The PDK used here is IHP SG13G2 with a modified .lib file: the timing, capacitance and power values were changed, while the .lef, .gds and wire RC files are unchanged. All results below are for the modified .lib, and differ from what the original PDK gives.

==> src/rtl/cc_mac_neuron_pkg.sv <==
// cc_mac_neuron_pkg: shared FSM states, default parameters and accumulator sizing for the MAC neuron.
package cc_mac_neuron_pkg;
  typedef enum logic [1:0] {IDLE, ACCUM, COMPARE, DONE} state_t;
  localparam int DEF_DATAWIDTH = 8;
  localparam int DEF_INPUTS = 4;
  function automatic int acc_width(input int dw, input int n);
    return 2 * dw + $clog2(n);
  endfunction
endpackage

==> src/rtl/cc_mac_neuron_cmp.sv <==
// cc_mac_neuron_cmp: reduces the accumulator to operand width and compares against the threshold.
// CC_MAC_NEURON_SATURATE_EN selects clamping; otherwise the low bits are kept (modulo).
module cc_mac_neuron_cmp #(
  parameter int NUMBER_DATAWIDTH = 8,
  parameter int ACC_WIDTH = 18
) (
  input  logic [ACC_WIDTH-1:0] acc,
  input  logic [NUMBER_DATAWIDTH-1:0] t0,
  output logic ge
);
`ifdef CC_MAC_NEURON_SATURATE_EN
  localparam bit SAT = 1'b1;
`else
  localparam bit SAT = 1'b0;
`endif
  logic [NUMBER_DATAWIDTH-1:0] red;
  assign red = (SAT && |acc[ACC_WIDTH-1:NUMBER_DATAWIDTH]) ? '1 : acc[NUMBER_DATAWIDTH-1:0];
  assign ge = red >= t0;
endmodule

==> src/rtl/cc_mac_neuron.sv <==
// cc_mac_neuron: threshold neuron summing NUMBER_INPUTS unsigned x*w products, then y0 = reduced >= t0.
// Optional clamp on reduction via CC_MAC_NEURON_SATURATE_EN (see cc_mac_neuron_cmp).
module cc_mac_neuron
  import cc_mac_neuron_pkg::*;
#(
  parameter int NUMBER_DATAWIDTH = DEF_DATAWIDTH,
  parameter int NUMBER_INPUTS = DEF_INPUTS
) (
  input  logic CC_MAC_NEURON_CLOCK_50,
  input  logic CC_MAC_NEURON_RESET_InHigh,
  input  logic CC_MAC_NEURON_start_In,
  input  logic [NUMBER_DATAWIDTH-1:0] CC_MAC_NEURON_t0_InBUS,
  input  logic [NUMBER_DATAWIDTH-1:0] CC_MAC_NEURON_x_InBUS,
  input  logic [NUMBER_DATAWIDTH-1:0] CC_MAC_NEURON_w_InBUS,
  input  logic CC_MAC_NEURON_valid_In,
  output logic CC_MAC_NEURON_ready_Out,
  output logic CC_MAC_NEURON_y0_Out,
  output logic CC_MAC_NEURON_valid_Out,
  input  logic CC_MAC_NEURON_ready_In,
  output logic CC_MAC_NEURON_busy_Out
);
  localparam int ACC_WIDTH = acc_width(NUMBER_DATAWIDTH, NUMBER_INPUTS);
  localparam int CW = $clog2(NUMBER_INPUTS + 1);
  state_t state, state_n;
  logic [ACC_WIDTH-1:0] acc;
  logic [CW-1:0] cnt;
  logic [NUMBER_DATAWIDTH-1:0] t0;
  logic y0, ge, beat, last, go;
  assign go = state == IDLE && CC_MAC_NEURON_start_In;
  assign beat = state == ACCUM && CC_MAC_NEURON_valid_In;
  assign last = beat && cnt == CW'(NUMBER_INPUTS - 1);
  always_ff @(posedge CC_MAC_NEURON_CLOCK_50)
    state <= CC_MAC_NEURON_RESET_InHigh ? IDLE : state_n;
  always_comb begin
    state_n = state;
    state_n = go ? ACCUM :
              last ? COMPARE :
              state == COMPARE ? DONE :
              (state == DONE && CC_MAC_NEURON_ready_In) ? IDLE : state;
  end
  always_ff @(posedge CC_MAC_NEURON_CLOCK_50) begin
    if (CC_MAC_NEURON_RESET_InHigh) begin
      acc <= '0;
      cnt <= '0;
      t0 <= '0;
      y0 <= 1'b0;
    end else begin
      if (go) begin
        t0 <= CC_MAC_NEURON_t0_InBUS;
        acc <= '0;
        cnt <= '0;
      end
      if (beat) begin
        acc <= acc + ACC_WIDTH'(CC_MAC_NEURON_x_InBUS) * ACC_WIDTH'(CC_MAC_NEURON_w_InBUS);
        cnt <= cnt + CW'(1);
      end
      if (state == COMPARE) y0 <= ge;
    end
  end
  cc_mac_neuron_cmp #(
    .NUMBER_DATAWIDTH(NUMBER_DATAWIDTH),
    .ACC_WIDTH(ACC_WIDTH)
  ) u_cmp (
    .acc(acc),
    .t0(t0),
    .ge(ge)
  );
  assign CC_MAC_NEURON_ready_Out = state == ACCUM;
  assign CC_MAC_NEURON_valid_Out = state == DONE;
  assign CC_MAC_NEURON_busy_Out = state != IDLE;
  assign CC_MAC_NEURON_y0_Out = y0;
endmodule

==> config.mk <==
export PLATFORM = ihp-sg13g2
export DESIGN_NAME = cc_mac_neuron
export DESIGN_NICKNAME = d
export VERILOG_FILES = /design/src/rtl/cc_mac_neuron_pkg.sv /design/src/rtl/cc_mac_neuron_cmp.sv /design/src/rtl/cc_mac_neuron.sv
export SDC_FILE = /design/constraint.sdc
export NUM_CORES = 1
export LEC_CHECK = 0
export BUFFER_PORTS_ARGS = -buffer_cell sg13g2_buf_4
export CAP_MARGIN = 20
export CORE_AREA = 24 24 130 133
export CTS_CLUSTER_DIAMETER = 60
export CTS_CLUSTER_SIZE = 7
export DETAILED_ROUTE_END_ITERATION = 7
export DIE_AREA = 0 0 154 157
export HOLD_SLACK_MARGIN = 0.08
export LIB_FILES = /design/modified/sg13g2_stdcell_typ_1p20V_25C.lib
export PLACE_DENSITY_LB_ADDON = 0.12
export SYNTH_ARGS = -nofsm -noshare
export SYNTH_HDL_FRONTEND = slang
export SYNTH_SLANG_ARGS = --single-unit
==> constraint.sdc <==
create_clock -name CC_MAC_NEURON_CLOCK_50 -period 2.9 [get_ports CC_MAC_NEURON_CLOCK_50]
set_clock_uncertainty 0.15 [all_clocks]
set_input_delay 0.29 -clock CC_MAC_NEURON_CLOCK_50 [delete_from_list [all_inputs] [get_ports CC_MAC_NEURON_CLOCK_50]]
set_output_delay 0.29 -clock CC_MAC_NEURON_CLOCK_50 [all_outputs]
set_load 0.01 [all_outputs]
==> ihp-sg13g2_excerpts/config.mk <==
# Some lines of ihp-sg13g2/config.mk
# A value set with ?= is a default, which the design's own settings replace.
export DONT_USE_CELLS += \
sg13g2_lgcp_1 \
sg13g2_sighold \
sg13g2_slgcp_1 \
sg13g2_dfrbp_2
export IO_PLACER_V ?= Metal2
export IO_PLACER_H ?= Metal3
export CORE_MARGIN ?= 17.5
export PLACE_DENSITY ?= 0.65
export MIN_ROUTING_LAYER    ?= Metal2
export MAX_ROUTING_LAYER    ?= Metal5
==> ihp-sg13g2_excerpts/tech.lef <==
# Some lines of ihp-sg13g2/lef/sg13g2_tech.lef
LAYER Metal2
  TYPE ROUTING ;
  DIRECTION VERTICAL ;
  PITCH 0.48 ;
  WIDTH 0.20 ;
END Metal2
LAYER Metal3
  TYPE ROUTING ;
  DIRECTION HORIZONTAL ;
  PITCH 0.42 ;
  WIDTH 0.20 ;
END Metal3
LAYER Metal4
  TYPE ROUTING ;
  DIRECTION VERTICAL ;
  PITCH 0.48 ;
  WIDTH 0.20 ;
END Metal4
LAYER Metal5
  TYPE ROUTING ;
  DIRECTION HORIZONTAL ;
  PITCH 0.42 ;
  WIDTH 0.20 ;
END Metal5
# Some lines of ihp-sg13g2/lef/sg13g2_stdcell.lef
SITE CoreSite
  CLASS CORE ;
  SIZE 0.48 BY 3.78 ;
END CoreSite
==> ihp-sg13g2_excerpts/setRC.tcl <==
# Some lines of ihp-sg13g2/setRC.tcl
# kohm/um and pF/um, for estimates until the routed wires are extracted.
set_layer_rc -layer Metal2 -resistance 2.53519E-03 -capacitance 1.69121E-04
set_layer_rc -layer Metal3 -resistance 1.54329E-03 -capacitance 1.82832E-04
set_layer_rc -layer Metal4 -resistance 6.31424E-04 -capacitance 1.66454E-04
set_layer_rc -layer Metal5 -resistance 6.84051E-04 -capacitance 8.57431E-05
set_wire_rc -signal -resistance 2.07259E-03 -capacitance 1.73072E-04
set_wire_rc -clock -resistance 2.48603E-03 -capacitance 1.44812E-04
==> ihp-sg13g2_excerpts/modified/cells.lib <==
/* modified .lib: these are not the original PDK's values */
/* An excerpt, not the whole library; the values are the modified ones that the flow read. It holds,
   for a selection of cell families, the type with the most instances after synthesis (run 1). Some
   cells of the worst setup path after synthesis (run 1) are included. Delay tables are given for
   some arcs of that path, cut to the rows and columns near its slews and loads. Of an arc's
   conditions, only those that set its delay on the path are kept. The other tables are samples, cut
   to their first index points. Everything else is left out. */
/* /design/modified/sg13g2_stdcell_typ_1p20V_25C.lib (modified) */
library (sg13g2_stdcell_typ_1p20V_25C) {
  delay_model : table_lookup;
  capacitive_load_unit (1,pf);
  leakage_power_unit : "1pW";
  time_unit : "1ns";
  voltage_unit : "1V";
  nom_voltage : 1.2;
  power_lut_template (POWER_7x7ds1) {
    variable_1 : input_transition_time;
    variable_2 : total_output_net_capacitance;
  }
  lu_table_template (TIMING_DELAY_7x7ds1) {
    variable_1 : input_net_transition;
    variable_2 : total_output_net_capacitance;
  }
  power_lut_template (passive_POWER_7x1ds1) {
    variable_1 : input_transition_time;
  }
  cell (sg13g2_a21oi_1) {
    area : 9.072;
    cell_leakage_power : 155.689;
    pin (Y) {
      direction : "output";
      function : "!((A1*A2)+B1)";
      max_capacitance : 0.3;
    }
    pin (A1) {
      direction : "input";
      capacitance : 0.00289336;
    }
    pin (A2) {
      direction : "input";
      capacitance : 0.00292751;
    }
    pin (B1) {
      direction : "input";
      capacitance : 0.00276316;
    }
  }
  cell (sg13g2_a21oi_2) {
    area : 14.5152;
    pin (Y) {
      direction : "output";
      function : "!((A1*A2)+B1)";
      max_capacitance : 0.6;
      timing () {
        related_pin : "A2";
        timing_sense : negative_unate;
        timing_type : combinational;
        cell_rise (TIMING_DELAY_7x7ds1) {
          index_1 ("0.0186, 0.0966");
          index_2 ("0.001, 0.0468, 0.078");
          values ( \
            "0.0494655, 0.180151, 0.267771", \
            "0.0761921, 0.21229, 0.300034" \
          );
        }
      }
    }
    pin (A1) {
      direction : "input";
      capacitance : 0.00558052;
    }
    pin (A2) {
      direction : "input";
      capacitance : 0.00583707;
    }
    pin (B1) {
      direction : "input";
      capacitance : 0.00541451;
    }
  }
  cell (sg13g2_and2_1) {
    area : 9.072;
    cell_leakage_power : 140.362;
    pin (X) {
      direction : "output";
      function : "(A*B)";
      max_capacitance : 0.3;
      timing () {
        related_pin : "A";
        timing_sense : positive_unate;
        timing_type : combinational;
        cell_rise (TIMING_DELAY_7x7ds1) {
          index_1 ("0.0186, 0.0966, 0.174");
          index_2 ("0.001, 0.0234, 0.039");
          values ( \
            "0.0583418, 0.118872, 0.157331", \
            "0.0866687, 0.148056, 0.186447", \
            "0.105258, 0.167372, 0.205962" \
          );
        }
      }
    }
    pin (A) {
      direction : "input";
      capacitance : 0.00241543;
    }
    pin (B) {
      direction : "input";
      capacitance : 0.00240931;
    }
  }
  cell (sg13g2_buf_8) {
    area : 23.5872;
    cell_leakage_power : 588.787;
    pin (X) {
      direction : "output";
      function : "A";
      max_capacitance : 2.4;
      timing () {
        related_pin : "A";
        timing_sense : positive_unate;
        timing_type : combinational;
        cell_rise (TIMING_DELAY_7x7ds1) {
          index_1 ("0.0186, 0.0966");
          index_2 ("0.001, 0.1872");
          values ( \
            "0.0648097, 0.149305", \
            "0.108667, 0.194526" \
          );
        }
      }
    }
    pin (A) {
      direction : "input";
      capacitance : 0.00676697;
    }
  }
  cell (sg13g2_dfrbpq_1) {
    area : 48.9888;
    cell_leakage_power : 612.619;
    pin (Q) {
      direction : "output";
      function : "IQ";
      max_capacitance : 0.3;
      timing () {
        related_pin : "CLK";
        timing_sense : non_unate;
        timing_type : rising_edge;
        cell_rise (TIMING_DELAY_7x7ds1) {
          index_1 ("0.0186, 0.0966, 0.174");
          index_2 ("0.001, 0.0234");
          values ( \
            "0.200079, 0.283592", \
            "0.24817, 0.332419", \
            "0.281027, 0.36512" \
          );
        }
      }
    }
    pin (CLK) {
      direction : "input";
      capacitance : 0.00265889;
      internal_power () {
        rise_power (passive_POWER_7x1ds1) {
          index_1 ("0.0186, 0.0966, 0.174");
          values ( \
            "0.00740136, 0.00714254, 0.00716022" \
          );
        }
      }
    }
    pin (D) {
      direction : "input";
      capacitance : 0.00136284;
    }
    pin (RESET_B) {
      direction : "input";
      capacitance : 0.00488319;
    }
    ff (IQ,IQN) {
      clear : "RESET_B'";
      clocked_on : "CLK";
      next_state : "D";
    }
  }
  cell (sg13g2_inv_1) {
    area : 5.4432;
    cell_leakage_power : 64.8933;
    pin (Y) {
      direction : "output";
      function : "!(A)";
      max_capacitance : 0.3;
      timing () {
        related_pin : "A";
        timing_sense : negative_unate;
        timing_type : combinational;
        cell_rise (TIMING_DELAY_7x7ds1) {
          index_1 ("0.0186, 0.0966");
          index_2 ("0.001, 0.0234");
          values ( \
            "0.0164518, 0.0679175", \
            "0.0318667, 0.101903" \
          );
        }
      }
    }
    pin (A) {
      direction : "input";
      capacitance : 0.00243733;
    }
  }
  cell (sg13g2_mux2_1) {
    area : 18.144;
    cell_leakage_power : 261.119;
    pin (X) {
      direction : "output";
      function : "(!S*A0)+(S*A1)";
      max_capacitance : 0.3;
      timing () {
        related_pin : "A0";
        timing_sense : positive_unate;
        timing_type : combinational;
        cell_fall (TIMING_DELAY_7x7ds1) {
          index_1 ("0.0186, 0.0966");
          index_2 ("0.001, 0.0234");
          values ( \
            "0.137031, 0.241979", \
            "0.181584, 0.288069" \
          );
        }
      }
    }
    pin (A0) {
      direction : "input";
      capacitance : 0.00300299;
    }
    pin (A1) {
      direction : "input";
      capacitance : 0.00311538;
    }
    pin (S) {
      direction : "input";
      capacitance : 0.00545433;
    }
  }
  cell (sg13g2_nand2_1) {
    area : 7.2576;
    cell_leakage_power : 67.4338;
    pin (Y) {
      direction : "output";
      function : "!(A*B)";
      max_capacitance : 0.3;
      timing () {
        related_pin : "B";
        timing_sense : negative_unate;
        timing_type : combinational;
        cell_fall (TIMING_DELAY_7x7ds1) {
          index_1 ("0.0186, 0.0966");
          index_2 ("0.001, 0.0234, 0.039, 0.0648");
          values ( \
            "0.0462804, 0.169191, 0.253254, 0.392196", \
            "0.0787966, 0.217879, 0.302977, 0.442262" \
          );
        }
      }
      internal_power () {
        related_pin : "B";
        rise_power (POWER_7x7ds1) {
          index_1 ("0.0186, 0.0966, 0.174");
          index_2 ("0.001, 0.0234, 0.039");
          values ( \
            "0.0013427, 0.00144426, 0.00142727", \
            "0.0012377, 0.00135056, 0.00135414", \
            "0.00131778, 0.00130811, 0.00133365" \
          );
        }
      }
    }
    pin (A) {
      direction : "input";
      capacitance : 0.00222217;
    }
    pin (B) {
      direction : "input";
      capacitance : 0.00229315;
    }
  }
  cell (sg13g2_nor2_1) {
    area : 7.2576;
    cell_leakage_power : 74.6312;
    pin (Y) {
      direction : "output";
      function : "!(A+B)";
      max_capacitance : 0.3;
    }
    pin (A) {
      direction : "input";
      capacitance : 0.00322312;
    }
    pin (B) {
      direction : "input";
      capacitance : 0.0030942;
    }
  }
  cell (sg13g2_nor4_2) {
    area : 21.7728;
    pin (Y) {
      direction : "output";
      function : "!(A+B+C+D)";
      max_capacitance : 0.6;
      timing () {
        related_pin : "B";
        timing_sense : negative_unate;
        timing_type : combinational;
        cell_rise (TIMING_DELAY_7x7ds1) {
          index_1 ("0.0966, 0.174, 0.3294");
          index_2 ("0.001, 0.0468, 0.078");
          values ( \
            "0.16735, 0.518043, 0.752845", \
            "0.188321, 0.54501, 0.780308", \
            "0.217214, 0.596147, 0.832711" \
          );
        }
      }
    }
    pin (A) {
      direction : "input";
      capacitance : 0.00610441;
    }
    pin (B) {
      direction : "input";
      capacitance : 0.00606019;
    }
    pin (C) {
      direction : "input";
      capacitance : 0.00601238;
    }
    pin (D) {
      direction : "input";
      capacitance : 0.00586601;
    }
  }
  cell (sg13g2_o21ai_1) {
    area : 9.072;
    cell_leakage_power : 200.091;
    pin (Y) {
      direction : "output";
      function : "!((A1+A2)*B1)";
      max_capacitance : 0.3;
      timing () {
        related_pin : "A1";
        timing_sense : negative_unate;
        timing_type : combinational;
        cell_rise (TIMING_DELAY_7x7ds1) {
          index_1 ("0.0186, 0.0966, 0.174");
          index_2 ("0.001, 0.0234, 0.039");
          values ( \
            "0.0588205, 0.196792, 0.291266", \
            "0.0839065, 0.225308, 0.320031", \
            "0.100218, 0.249713, 0.344783" \
          );
        }
      }
    }
    pin (A1) {
      direction : "input";
      capacitance : 0.00374242;
    }
    pin (A2) {
      direction : "input";
      capacitance : 0.00370807;
    }
    pin (B1) {
      direction : "input";
      capacitance : 0.00356269;
    }
  }
  cell (sg13g2_or4_1) {
    area : 14.5152;
    cell_leakage_power : 203.539;
    pin (X) {
      direction : "output";
      function : "(A+B+C+D)";
      max_capacitance : 0.3;
      timing () {
        related_pin : "A";
        timing_sense : positive_unate;
        timing_type : combinational;
        cell_rise (TIMING_DELAY_7x7ds1) {
          index_1 ("0.0186, 0.0966, 0.174");
          index_2 ("0.001, 0.0234");
          values ( \
            "0.0614705, 0.124844", \
            "0.100673, 0.163907", \
            "0.127763, 0.192121" \
          );
        }
      }
    }
    pin (A) {
      direction : "input";
      capacitance : 0.00214792;
    }
    pin (B) {
      direction : "input";
      capacitance : 0.00207263;
    }
    pin (C) {
      direction : "input";
      capacitance : 0.00204544;
    }
    pin (D) {
      direction : "input";
      capacitance : 0.0019773;
    }
  }
  cell (sg13g2_tiehi) {
    area : 7.2576;
    cell_leakage_power : 87.0991;
    pin (L_HI) {
      direction : "output";
      function : "1";
    }
  }
  cell (sg13g2_xnor2_1) {
    area : 14.5152;
    cell_leakage_power : 190.872;
    pin (Y) {
      direction : "output";
      function : "!(A^B)";
      max_capacitance : 0.3;
      internal_power () {
        related_pin : "B";
        rise_power (POWER_7x7ds1) {
          index_1 ("0.0186, 0.0966");
          index_2 ("0.001, 0.0234, 0.039");
          values ( \
            "0.00875013, 0.00871376, 0.00851524", \
            "0.00837922, 0.00855263, 0.00851049" \
          );
        }
      }
    }
    pin (A) {
      direction : "input";
      capacitance : 0.00556557;
    }
    pin (B) {
      direction : "input";
      capacitance : 0.00503743;
    }
  }
  cell (sg13g2_xor2_1) {
    area : 14.5152;
    pin (X) {
      direction : "output";
      function : "(A^B)";
      max_capacitance : 0.3;
      timing () {
        related_pin : "B";
        timing_sense : positive_unate;
        timing_type : combinational;
        when : "!A";
        cell_fall (TIMING_DELAY_7x7ds1) {
          index_1 ("0.174, 0.3294, 0.6408");
          index_2 ("0.001, 0.0234, 0.039");
          values ( \
            "0.0974061, 0.144071, 0.170291", \
            "0.119404, 0.168347, 0.194616", \
            "0.148382, 0.202303, 0.229098" \
          );
        }
      }
    }
    pin (A) {
      direction : "input";
      capacitance : 0.00568782;
    }
    pin (B) {
      direction : "input";
      capacitance : 0.00508425;
    }
  }
}
Results with the modified .lib:
; Yosys cells after proc, flatten, opt, wreduce, memory -nomap -nowiden
; Cells that the tools add are included.
[classes]
add_sub_neg = 2
multipliers = 1
order_cmp = 1
n_eq_ne = 4
mux = 8
n_reduce_logical = 10
[op_table]
columns = cell, count
row1 = two-way mux 18 bit, 2
row2 = adder 18 x 16 -> 18 bit, 1
row3 = multiplier 8 x 8 -> 16 bit, 1
row4 = >= comparator 8 bit, 1
row5 = two-way mux 2 bit, 3
row6 = two-way mux 3 bit, 2
row7 = "== test 2 bit, second input constant", 2
row8 = logical AND 1 bit, 4
row9 = nonzero test 2 bit, 2
row10 = nonzero test 4 bit, 1
row11 = "adder 3 x 1 -> 3 bit, second input constant", 1
row12 = "== test 3 x 2 -> 1 bit, second input constant", 1
row13 = nonzero test 3 bit, 1
row14 = "== test 2 x 1 -> 1 bit, second input constant", 1
row15 = zero test 2 bit, 1
row16 = OR reduction 2 bit, 1
row17 = two-way mux 1 bit, 1
[word_totals]
ff_bits = 32
inputBits = 29

; Logic depth before layout (Yosys ltp)
; Gate-level depths: netlist (run 1).
[depth]
depth_word = 6
mapped_depth = 12
depth_no_buf = 10

; Cells and area by module
; A second synthesis (run 1) with hierarchy kept.
[hier_totals]
cells_unflattened = 791
hier_area_um2 = 9479.0
[by_module_without_submodules]
columns = mod, instances, cells_each, area_each_um2, seq_area_each_um2
row1 = cc_mac_neuron, 1, 767, 9259.6, 1567.6
row2 = cc_mac_neuron_cmp, 1, 24, 219.4, 0.0

; Worst setup path before layout (run 1)
; No wires, ideal clock.
[synth_timing]
kind = input to register
startpoint = input CC_MAC_NEURON_x_InBUS[2]
endpoint = register acc[6]
arrival_ns = 1.777
required_ns = 2.591
path_slack_ns = 0.814
cell_stages = 11
cell_sequence = buf_8 nand2_1 o21ai_1 nand2_1 xor2_1 xnor2_1 a221oi_1 nor4_2 nand3_1 mux2_1 a21oi_2
[synth_between]
elab_chain_cells = 3
[synth_rtl]
columns = item, line_no
row1 = start: declaration, cc_mac_neuron.sv:13  ; input logic [NUMBER_DATAWIDTH-1:0] CC_MAC_NEURON_x_InBUS,
row2 = multiplier 8 x 8 -> 16 bit, cc_mac_neuron.sv:54  ; acc <= acc + ACC_WIDTH'(CC_MAC_NEURON_x_InBUS) * ACC_WIDTH'(CC_MAC_NEURON_w_InBUS);
row3 = adder 18 x 16 -> 18 bit, cc_mac_neuron.sv:54
row4 = two-way mux 18 bit, cc_mac_neuron.sv:53  ; if (beat) begin
row5 = end signal: assignment, cc_mac_neuron.sv:54
row6 = end: declaration, cc_mac_neuron.sv:25  ; logic [ACC_WIDTH-1:0] acc;
; No other way between the ends.
; A chain may end at the register's enable or synchronous reset.

; Worst setup path after layout (run 1)
[layout_timing]
startpoint = register acc[1]
endpoint = register acc[6]
[layout_between]
elab_chain_cells = 2
[layout_rtl]
columns = item, line_no
row1 = adder 18 x 16 -> 18 bit, cc_mac_neuron.sv:54
row2 = two-way mux 18 bit, cc_mac_neuron.sv:53
; No other way between the ends.

; Use of the excerpt's cells after synthesis (run 1)
[synth_cells_by_type]
columns = cell_type, count, area_um2
row1 = nand2_1, 58, 420.9
row2 = xnor2_1, 44, 638.7
row3 = o21ai_1, 35, 317.5
row4 = nor2_1, 26, 188.7
row5 = a21oi_1, 25, 226.8
row6 = dfrbpq_1, 22, 1077.8
row7 = inv_1, 18, 98.0
row8 = xor2_1, 10, 145.2
row9 = and2_1, 7, 63.5
row10 = buf_8, 6, 141.5
row11 = nor4_2, 2, 43.5
row12 = mux2_1, 2, 36.3
row13 = or4_1, 2, 29.0
row14 = a21oi_2, 1, 14.5
row15 = tiehi, 1, 7.3
row16 = other types (20), 103, 1209.6
row17 = all cells, 362, 4658.8

; Cell delays on the worst setup path before layout (run 1)
; No wires, ideal clock.
[synth_path_start]
kind = input to register
input_arrival_ns = 0.2900
[synth_path_arcs]
columns = cell_type, pins, edges, input_slew_ns, output_load_pF, arc_delay_ns
row1 = buf_8, A -> X, rise -> rise, 0.0000, 0.0284, 0.0668
row2 = nand2_1, B -> Y, rise -> fall, 0.0311, 0.0114, 0.1095
row3 = o21ai_1, A1 -> Y, fall -> rise, 0.1002, 0.0024, 0.0934
row4 = nand2_1, B -> Y, rise -> fall, 0.0632, 0.0240, 0.2003
row5 = xor2_1, B -> X, fall -> fall, 0.1925, 0.0050, 0.1084
row6 = xnor2_1, B -> Y, fall -> rise, 0.0578, 0.0166, 0.1144
row7 = a221oi_1, B1 -> Y, rise -> fall, 0.1223, 0.0061, 0.1059
row8 = nor4_2, B -> Y, fall -> rise, 0.1088, 0.0131, 0.2638
row9 = nand3_1, C -> Y, rise -> fall, 0.2208, 0.0030, 0.1592
row10 = mux2_1, A0 -> X, fall -> fall, 0.0881, 0.0058, 0.1993
row11 = a21oi_2, A2 -> Y, fall -> rise, 0.0623, 0.0014, 0.0655
[synth_capture]
arrival_ns = 1.7766
required_ns = 2.5907
path_slack_ns = 0.8141

Results with the modified .lib:
==> impl_results.md, run 1 <==
* Min-Delay Path Depth at 2
* Worst path slowest cell: dfrbpq_1
* Worst path buffer plus inverter count at 0
* Aggregate routed wire length at 9170 um
* Die extent in y at 157 um
* Achievable clock frequency at 418 MHz
* Kind of end point of the critical path: flop
* CP top delay family: simple AND/OR/NAND/NOR gates
* TritonCTS clock tree: done
* Post-synth top area share at 23.1%
* Worst-Skew Late Latency at 0.22 ns
* Count of buffers from port buffering at 32
* Number of global-route vias before repair at 2,546
* Count of yosys warnings during synthesis at 1
* Actual slew at the worst max-slew pin at 0.401 ns
* Total Die Area at 24,200 um2
* Residual DRC at 0
* Mean instance size in the synthesized netlist at 12.9 um2
* Cell type with the largest total area after synthesis: dfrbpq_1
* Start point of the worst hold path: CC_MAC_NEURON_RESET_InHigh
* Cts hold-fix bufs at 0
* RePlAce Congestion at 0.483
* Worst slack at placement at 0.406 ns
* GRT Total Usage at 5.46%
* Number of instances in the synthesized netlist at 362
* Result of the run: complete, no violations
* Number of clock sinks at 22
* Worst min-delay path class: in2reg
* Worst setup slack for register-to-register paths at 0.51 ns
* Drt first pass iters at 4
* Critical Setup Path Class: reg2reg
* Signal arrival time at the worst endpoint at 2.32 ns
* Antenna Diode Count at 0
* Endpoint of the worst hold-timing path: CC_MAC_NEURON_y0_Out
* Count of H-tree levels built during CTS at 2
* Most common cell on crit path: a221oi_1
* Max-cap violations at 0
* Tap cells at 0
* Leakage power figure at 0.559 uW
* Post-synthesis sequential element count at 22
* Cell depth of the worst flop-to-flop path at 10
* Sum of net half-perimeters after detailed placement at 7590 um
* Fin worst setup slack at 0.507 ns
* Final Cycle Share at 82.5%
* Combined area of the multi-input logic cells at 3100 um2
* Overflow after GRT at 0
* Critical path's largest stage delay at 0.38 ns
* Final Hold Violating Endpoints at 0
* Final Util at 46.3%
* Critical path required time at 2.82 ns
* Routed wire per std cell at 21.5 um
* Pins over their fanout limit at 0
* Area growth from synthesis to layout at 11.1%
* CP startpoint kind: flop
* Clk pin slew, worst setup/hold paths at 0.05 ns
* Via count at 2,497
* Number of placement rows at 28
* Slew headroom at 84.0%
* Core Area at 11,200 um2
* Antenna violations before repair at 0
* Period minus WS final at 2.39 ns
* Starting Density at 41.7%
* Global-route wire length before repair at 15,300 um
* Maximum fanout count along the critical path at 8
* Largest net degree at the start of global routing at 9
* FF/Latch Area at 1080 um2
* Share of final-layout standard cells stronger than drive strength 1 at 11.7%
* Post-layout power at 846 uW
* Num ports at 33
* Number of vias per cell at 5.86
* Netlist Area Pre-Place at 4660 um2
* Width of the die at 154 um
* Power per cell area at 164 nW/um2
* Buffer levels on the longest clock path at 2
* # fillers at 715
* Final number of max-transition violations at 0
* Post-CTS Setup Repair Bufs at 0
* Cells along the critical path: a21oi_1 > nand2b_1 > a221oi_1 > xnor2_1 > nor2_2 > a221oi_1 > nor4_2 > nand3_1 > mux2_1 > a21oi_2
* Number of buffers created by CTS at 5
* Final setup violating endpoints at 0
* Antenna viol nets, final at 0
* Violation count after the first detailed-route iteration at 143
* Fin nets at 455
* Cell variety after synth at 35
* RSZ-0062 raised after global routing: false
* Part of the Yosys area used for sequential elements at 23.1%
* CTS Root Cell: buf_4
* Cells taking the most area after synthesis: dfrbpq_1, xnor2_1, nand2_1, o21ai_1, a21oi_1
* Capture point of the worst reg-to-reg path: acc[6]
* Startpoint of the worst-slack reg-to-reg timing path: acc[1]
* Worst ir drop on vdd at 2.45 mV
* Final total negative setup slack at 0 ns
* Post-cts repair resize count at 0
cell usage in the layout (no fill, tap or decap), types with 2 or more instances in the layout:
cell type,count
nand3_1,12
xor2_1,10
mux2_1,2
dfrbpq_1,22
o21ai_1,35
or4_1,2
a21oi_1,25
nand3b_1,3
a21o_1,9
nand2_1,58
nand2_2,5
and2_1,7
nor4_2,2
buf_4,39
nand4_1,8
nor2b_1,5
nor2_2,2
and3_1,3
buf_1,24
tiehi,22
inv_1,18
nor2_1,26
xnor2_1,44
a22oi_1,15
a221oi_1,9
nand2b_1,8
nor3_1,6
metrics by stage:
stage | hold slack [ns] | std cells | cell area (um2)
final | 0.0947 | 426 | 5170
after floorplan | 0.189 | 383 | 4810
after detailed placement | 0.199 | 419 | 5070
after global routing | 0.0908 | 426 | 5170
after CTS | 0.0933 | 426 | 5170
after global placement | 0.199 | 419 | 5070
cell type report:
type,count,area share [%]
timing repair buffer,56,12.3
inverter,18,1.89
sequential,22,20.8
multi-input combinational,301,59.9
tie,22,3.09
clock buffer,7,1.96
worst max-delay path by stage:
stage	cells past startpoint	end	start
floorplan	11	acc[6]	CC_MAC_NEURON_x_InBUS[2]
detailed placement	12	acc[6]	CC_MAC_NEURON_w_InBUS[0]
global route	10	acc[6]	acc[1]
global placement	12	acc[6]	CC_MAC_NEURON_w_InBUS[0]
finish	10	acc[6]	acc[1]
CTS	10	acc[6]	acc[1]
registers in the layout, summed over array words and instances, names as in the netlist:
| signal | flops |
|---|---|
| t0 | 8 |
| CC_MAC_NEURON_y0_Out | 1 |
| acc | 8 |
| state | 2 |
| cnt | 3 |
synthesized netlist by cell type:
library cell  count
o21ai_1          35
nor2_1           26
xnor2_1          44
nand2_2           5
a22oi_1          15
buf_8             6
nor2_2            2
and4_1            1
mux2_1            2
nand2_1          58
nor4_1            1
nand3b_1          3
a221oi_1          9
buf_4             2
nand3_1          12
tiehi             1
nand4_1           8
nor4_2            2
xor2_1           10
a21oi_1          25
buf_2             3
dfrbpq_1         22
and2_1            7
nor2b_1           5
nand2b_1          8
buf_16            3
inv_1            18
a21o_1            9
or4_1             2
a21oi_2           1
or2_1             1
buf_1             6
nor3_1            6
or2_2             1
and3_1            3
kinds of logic after synthesis:
| logic type | count (synthesis) | share of synthesized area (%) |
|---|---|---|
| AO/OA/AOI/OAI | 94 | 20.7 |
| XOR/XNOR | 54 | 16.8 |
| buffers and inverters | 38 | 10.2 |
| flip-flops | 22 | 23.1 |
| multiplexers | 2 | 0.779 |
| other | 1 | 0.156 |
| AND/OR/NAND/NOR | 151 | 28.2 |
worst register-to-register path, stage by stage, from the launching register on:
cell and delay (ns):
dfrbpq_1 0.38, a21oi_1 0.09, nand2b_1 0.16, a221oi_1 0.19, xnor2_1 0.15, nor2_2 0.17
a221oi_1 0.13, nor4_2 0.36, nand3_1 0.19, mux2_1 0.22, a21oi_2 0.07
layer usage:
| layer | wire length [um] | vias to the layer above | global-route usage [%] |
|---|---|---|---|
| Metal3 | 4130 | 48 | 8.67 |
| Metal5 | 0 | - | 0 |
| Metal2 | 4830 | 1088 | 13.8 |
| Metal4 | 212 | 0 | 0 |
| Metal1 | - | 1361 | - |
power breakdown:
part	internal (uW)	switching, uW
Sequential	289	7.92
Clock	91.6	66.9
Combinational	171	219
Note: power is estimated with default switching activity, not from simulation.
==> run 2: changes to the inputs <==
==> constraint.sdc (replaced) <==
create_clock -name CC_MAC_NEURON_CLOCK_50 -period 1.9 [get_ports CC_MAC_NEURON_CLOCK_50]
set_clock_uncertainty 0.15 [all_clocks]
set_input_delay 0.19 -clock CC_MAC_NEURON_CLOCK_50 [delete_from_list [all_inputs] [get_ports CC_MAC_NEURON_CLOCK_50]]
set_output_delay 0.19 -clock CC_MAC_NEURON_CLOCK_50 [all_outputs]
set_load 0.01 [all_outputs]
Results with the modified .lib:
==> impl_results.md, run 2 (synthesis gave the netlist of run 1 again) <==
* Result of the run: complete, but fails checks
* Violated checks: setup timing
* Clk pin slew, worst setup/hold paths at 0.05 ns
* Final total negative setup slack at -0.270 ns
* Critical path required time at 1.82 ns
* RePlAce Congestion at 0.494
* Final number of max-transition violations at 0
* RSZ-0062 raised after global routing: true
* Final setup violating endpoints at 4
* Width of the die at 154 um
* Final Util at 53.1%
* Worst ir drop on vdd at 3.11 mV
* Endpoint of the worst hold-timing path: state[0]
* Routed wire per std cell at 19.1 um
* Combinational group share of total power at 49.3%
* Number of placement rows at 28
* P_int at 904 uW
* Non-filler cells, final at 511
* Fin worst setup slack at -0.0914 ns
* Number of vias per cell at 5.43
* CP startpoint kind: flop
* Net switching fraction of the power at 34.3%
* Number of global-route vias before repair at 2,902
* Capture point of the worst reg-to-reg path: acc[6]
* Die extent in y at 157 um
* Worst path buffer plus inverter count at 1
* Violation count after the first detailed-route iteration at 120
* Min-Delay Path Depth at 3
* Num ports at 33
* Top library cells by usage in the layout, fill and taps aside: buf_1, nand2_1, xnor2_1
* Worst path slowest cell: dfrbpq_2
* Sequential fraction of design power at 32.9%
* CP top delay family: compound AO/OA/AOI/OAI gates
* Drt first pass iters at 4
* Achievable clock frequency at 502 MHz
* Count of buffers from port buffering at 32
* Global-route wire length before repair at 16,200 um
* Signal arrival time at the worst endpoint at 1.91 ns
* Post-route worst hold slack at 0.0939 ns
* Worst-Skew Late Latency at 0.22 ns
* Antenna viol nets, final at 0
* Worst min-delay path class: in2reg
* Tap cells at 0
* Sum of net half-perimeters after detailed placement at 8010 um
* GRT Total Usage at 5.65%
* Most frequent standard cell in the layout excluding fill and tap cells: buf_1
* Aggregate routed wire length at 9760 um
* Area growth from synthesis to layout at 27.3%
* Via count at 2,773
* Overflow after GRT at 0
* Critical Setup Path Class: reg2reg
* Cell depth of the worst flop-to-flop path at 11
* Number of buffers created by CTS at 5
* Slew headroom at 86.0%
* Starting Density at 41.7%
* Antenna Diode Count at 0
* Core Area at 11,200 um2
* Share of final-layout standard cells stronger than drive strength 1 at 12.9%
* Period minus WS final at 1.99 ns
* Critical path's largest stage delay at 0.29 ns
* Worst slack at placement at -0.198 ns
* Kind of end point of the critical path: flop
* Pins over their fanout limit at 0
* Logic depth of the worst path, buffers included at 11
* CTS Root Cell: buf_4
* Final Cycle Share at 105%
* Registers with the highest flip-flop counts: acc (8), t0 (8), cnt (3)
* Start point of the worst hold path: CC_MAC_NEURON_ready_In
* Leakage power figure at 0.493 uW
* Max-cap violations at 0
* Power spent charging and discharging nets at 473 uW
* Antenna violations before repair at 0
* Number of clock sinks at 22
* Most common cell on crit path: a221oi_1
* Count of H-tree levels built during CTS at 2
* Residual DRC at 0
* Clock share of power at 17.8%
* Fin nets at 540
* Power per cell area at 232 nW/um2
* Buffer levels on the longest clock path at 2
* TritonCTS clock tree: done
* Final Hold Violating Endpoints at 0
* Cells along the critical path: a21oi_1 > nand2b_1 > a221oi_1 > xnor2_1 > o21ai_1 > a221oi_1 > nor4_2 > buf_2 > nand3_1 > mux2_1 > a21oi_2
* Largest net degree at the start of global routing at 9
* Actual slew at the worst max-slew pin at 0.351 ns
* Inst Count DP at 492
* Maximum fanout count along the critical path at 4
* Startpoint of the worst-slack reg-to-reg timing path: acc[1]
* Total Die Area at 24,200 um2
* Worst setup slack for register-to-register paths at -0.09 ns
[run 2: layout make-up]
type                    count  area, um2
clock buffers               7        102
inverters                  18       98.0
repair buffers            141       1380
tie cells                  22        160
flip-flops and latches     22       1080
fillers                   687       5250
multi-input cells         301       3110
[run 2: worst reg2reg max path, stage by stage, from the launching register on]
cell and delay (ns):
dfrbpq_2 0.29, a21oi_1 0.06, nand2b_1 0.14, a221oi_1 0.16, xnor2_1 0.12, o21ai_1 0.11, a221oi_1 0.09, nor4_2 0.20
buf_2 0.16, nand3_1 0.09, mux2_1 0.21, a21oi_2 0.06
[run 2: what timing repair did]
item | 4_1_cts | 5_1_grt
hold buffers | 10 | 0
pin swaps | 3 | 3
endpoints found under the setup margin | 4 | 5
gates resized for setup | 2 | 4
setup buffers | 1 | 1
hold endpoints to repair | 11 | 0
[run 2: routing by layer]
metal	GRT usage [%]	wire length, um	up-vias
Metal4	0	104	0
Metal1	-	-	1533
Metal5	0	0	-
Metal3	9.12	4420	31
Metal2	14.1	5250	1209
[run 2: how the worst max path moves through the flow]
stage / end / startpoint / slack (ns)
finish: acc[6] / acc[1] / -0.09
global route: acc[5] / acc[1] / -0.20
CTS: acc[6] / acc[1] / -0.09
detailed placement: acc[6] / CC_MAC_NEURON_x_InBUS[1] / -0.20
global placement: acc[6] / CC_MAC_NEURON_x_InBUS[1] / -0.18
floorplan: acc[6] / acc[1] / -0.03
[run 2: metrics by stage]
step / power (uW) / cell area, um2
finish: 1380 / 5930
global route: 1480 / 5930
detailed placement: 1110 / 5630
floorplan: 934 / 4830
CTS: 1380 / 5910
global placement: 1100 / 5630
[run 2: power by group through the flow]
stage / logic (uW) / registers, uW / clock network [uW]
floorplan: 479 / 455 / 0
global placement: 644 / 459 / 0
detailed placement: 650 / 460 / 0
CTS: 673 / 453 / 250
global route: 753 / 456 / 269
finish: 679 / 454 / 245
==> run 3: changes to the inputs <==
--- a/config.mk
+++ b/config.mk
@@ -15,6 +15,7 @@
 export HOLD_SLACK_MARGIN = 0.08
 export LIB_FILES = /design/modified/sg13g2_stdcell_typ_1p20V_25C.lib
 export PLACE_DENSITY_LB_ADDON = 0.12
+export SETUP_SLACK_MARGIN = 0.5
 export SYNTH_ARGS = -nofsm -noshare
 export SYNTH_HDL_FRONTEND = slang
 export SYNTH_SLANG_ARGS = --single-unit
Results with the modified .lib:
==> impl_results.md, run 3 (synthesis gave the netlist of run 1 again) <==
* Result of the run: complete, but fails checks
* Violated checks: setup timing
* Worst ir drop on vdd at 4.30 mV
* Final number of max-transition violations at 0
* Antenna Diode Count at 0
* Worst path buffer plus inverter count at 1
* Start point of the worst hold path: CC_MAC_NEURON_valid_In
* Worst min-delay path class: in2reg
* Top library cells by usage in the layout, fill and taps aside: buf_1, nand2_1, xnor2_1
* Aggregate routed wire length at 9970 um
* Residual DRC at 0
* Number of placement rows at 28
* Final Hold Violating Endpoints at 0
* Net switching fraction of the power at 34.3%
* Number of buffers created by CTS at 5
* Buffer levels on the longest clock path at 2
* Clk pin slew, worst setup/hold paths at 0.05 ns
* Routed wire per std cell at 18.7 um
* Slew headroom at 91.2%
* Count of H-tree levels built during CTS at 2
* Worst-Skew Late Latency at 0.23 ns
* Cells along the critical path: and3_2 > nor2_2 > a221oi_1 > xnor2_1 > o21ai_1 > a221oi_1 > nor4_2 > buf_2 > nand3_1 > mux2_1 > a21oi_2
* Worst path slowest cell: dfrbpq_2
* Number of global-route vias before repair at 2,914
* Largest net degree at the start of global routing at 9
* Worst slack at placement at -0.205 ns
* Global-route wire length before repair at 16,400 um
* Count of buffers from port buffering at 32
* Inst Count DP at 498
* Drt first pass iters at 4
* Registers with the highest flip-flop counts: acc (8), t0 (8), cnt (3)
* Sequential fraction of design power at 32.1%
* GRT Total Usage at 5.75%
* Critical Setup Path Class: reg2reg
* Signal arrival time at the worst endpoint at 1.95 ns
* RSZ-0062 raised after global routing: true
* Pins over their fanout limit at 0
* Clock share of power at 17.5%
* Final Cycle Share at 106%
* Width of the die at 154 um
* Startpoint of the worst-slack reg-to-reg timing path: acc[1]
* Combinational group share of total power at 50.4%
* Die extent in y at 157 um
* Post-layout power at 1420 uW
* Critical path required time at 1.82 ns
* Antenna viol nets, final at 0
* CP startpoint kind: flop
* Total Die Area at 24,200 um2
* Maximum fanout count along the critical path at 4
* Area growth from synthesis to layout at 31.6%
* Final setup violating endpoints at 5
* Starting Density at 41.7%
* Overflow after GRT at 0
* Via count at 2,847
* CTS Root Cell: buf_4
* Non-filler cells, final at 532
* RePlAce Congestion at 0.490
* # fillers at 681
* Antenna violations before repair at 0
* Fin nets at 561
* Actual slew at the worst max-slew pin at 0.221 ns
* Period minus WS final at 2.02 ns
* Combined area of the multi-input logic cells at 3140 um2
* Power per cell area at 231 nW/um2
* Violation count after the first detailed-route iteration at 143
* Num ports at 33
* Final total negative setup slack at -0.389 ns
* Leakage power figure at 0.473 uW
* CP top delay family: simple AND/OR/NAND/NOR gates
* Most frequent standard cell in the layout excluding fill and tap cells: buf_1
* Capture point of the worst reg-to-reg path: acc[6]
* Min-Delay Path Depth at 5
* Tap cells at 0
* Kind of end point of the critical path: flop
* Power spent charging and discharging nets at 486 uW
* FF/Latch Area at 1080 um2
* Endpoint of the worst hold-timing path: cnt[2]
* Max-cap violations at 0
* Number of clock sinks at 22
* Sum of net half-perimeters after detailed placement at 8060 um
* Worst setup slack for register-to-register paths at -0.12 ns
* Post-route worst hold slack at 0.139 ns
* Achievable clock frequency at 494 MHz
* Most common cell on crit path: a221oi_1
* Fin worst setup slack at -0.122 ns
* P_int at 930 uW
* Number of vias per cell at 5.35
* Critical path's largest stage delay at 0.28 ns
* Cell depth of the worst flop-to-flop path at 11
* Share of final-layout standard cells stronger than drive strength 1 at 15.4%
* Core Area at 11,200 um2
* TritonCTS clock tree: done
-- run 3: changes by cell type in the layout (fill, tap and decap cells not counted), moves of 5 or more --
cell	before	now
buf_2	9	17
buf_1	89	102
nor2_2	4	9
nor2_1	24	19
-- run 3: routing by layer --
layer   vias to the layer above  routed length, um  global-route usage (%)  part of all wire [%]
Metal5                        -                  4                       0                 0.040
Metal4                        2                175                       0                   1.8
Metal3                       42               4410                    9.28                    44
Metal2                     1225               5380                    14.4                    54
Metal1                     1578                  -                       -                     -
-- run 3: worst max path at each step --
stage                                   from  endpoint  slack [ns]  cells after the start
CTS                                   acc[1]    acc[6]       -0.12                     11
floorplan                             acc[1]    acc[6]       -0.03                     11
global placement    CC_MAC_NEURON_w_InBUS[0]    acc[6]       -0.21                     14
global route                          acc[1]    acc[6]       -0.31                     11
finish                                acc[1]    acc[6]       -0.12                     11
detailed placement  CC_MAC_NEURON_w_InBUS[0]    acc[6]       -0.21                     14
-- run 3: worst min-delay path, delay by kind of cell --
family | cells | cell delay, ns
AOI/OAI and AO/OA | 1 | 0.05
buffers and inverters | 2 | 0.10
and+or+nand+nor | 2 | 0.14
-- run 3: area by class of cell --
cell class | instances | share of cell area [%]
Clock buffer | 7 | 1.66
Inverter | 18 | 1.60
Sequential cell | 22 | 17.6
Tie cell | 22 | 2.60
Multi-Input combinational cell | 301 | 51.3
Timing Repair Buffer | 162 | 25.2
-- run 3: per-stage QoR --
step | area, um2 | util (%)
floorplan | 4840 | -
global placement | 5670 | 50.7
detailed placement | 5670 | 50.7
CTS | 6050 | 54.1
global route | 6130 | 54.9
finish | 6130 | 54.9
-- run 3: power by group through the flow --
| stage | Combinational, uW | Clock [uW] | Sequential (uW) |
|---|---|---|---|
| after floorplan | 480 | 0 | 455 |
| after global routing | 793 | 271 | 456 |
| after CTS | 701 | 254 | 454 |
| final | 714 | 248 | 454 |
| after detailed placement | 668 | 0 | 461 |
| after global placement | 661 | 0 | 460 |
-- run 3: repair_timing --
action,in CTS,in global routing
hold endpoints to repair,9,0
hold buffers,11,0
gates resized for setup,10,13
endpoints found under the setup margin,14,22
pin swaps,15,14
setup buffers,9,7
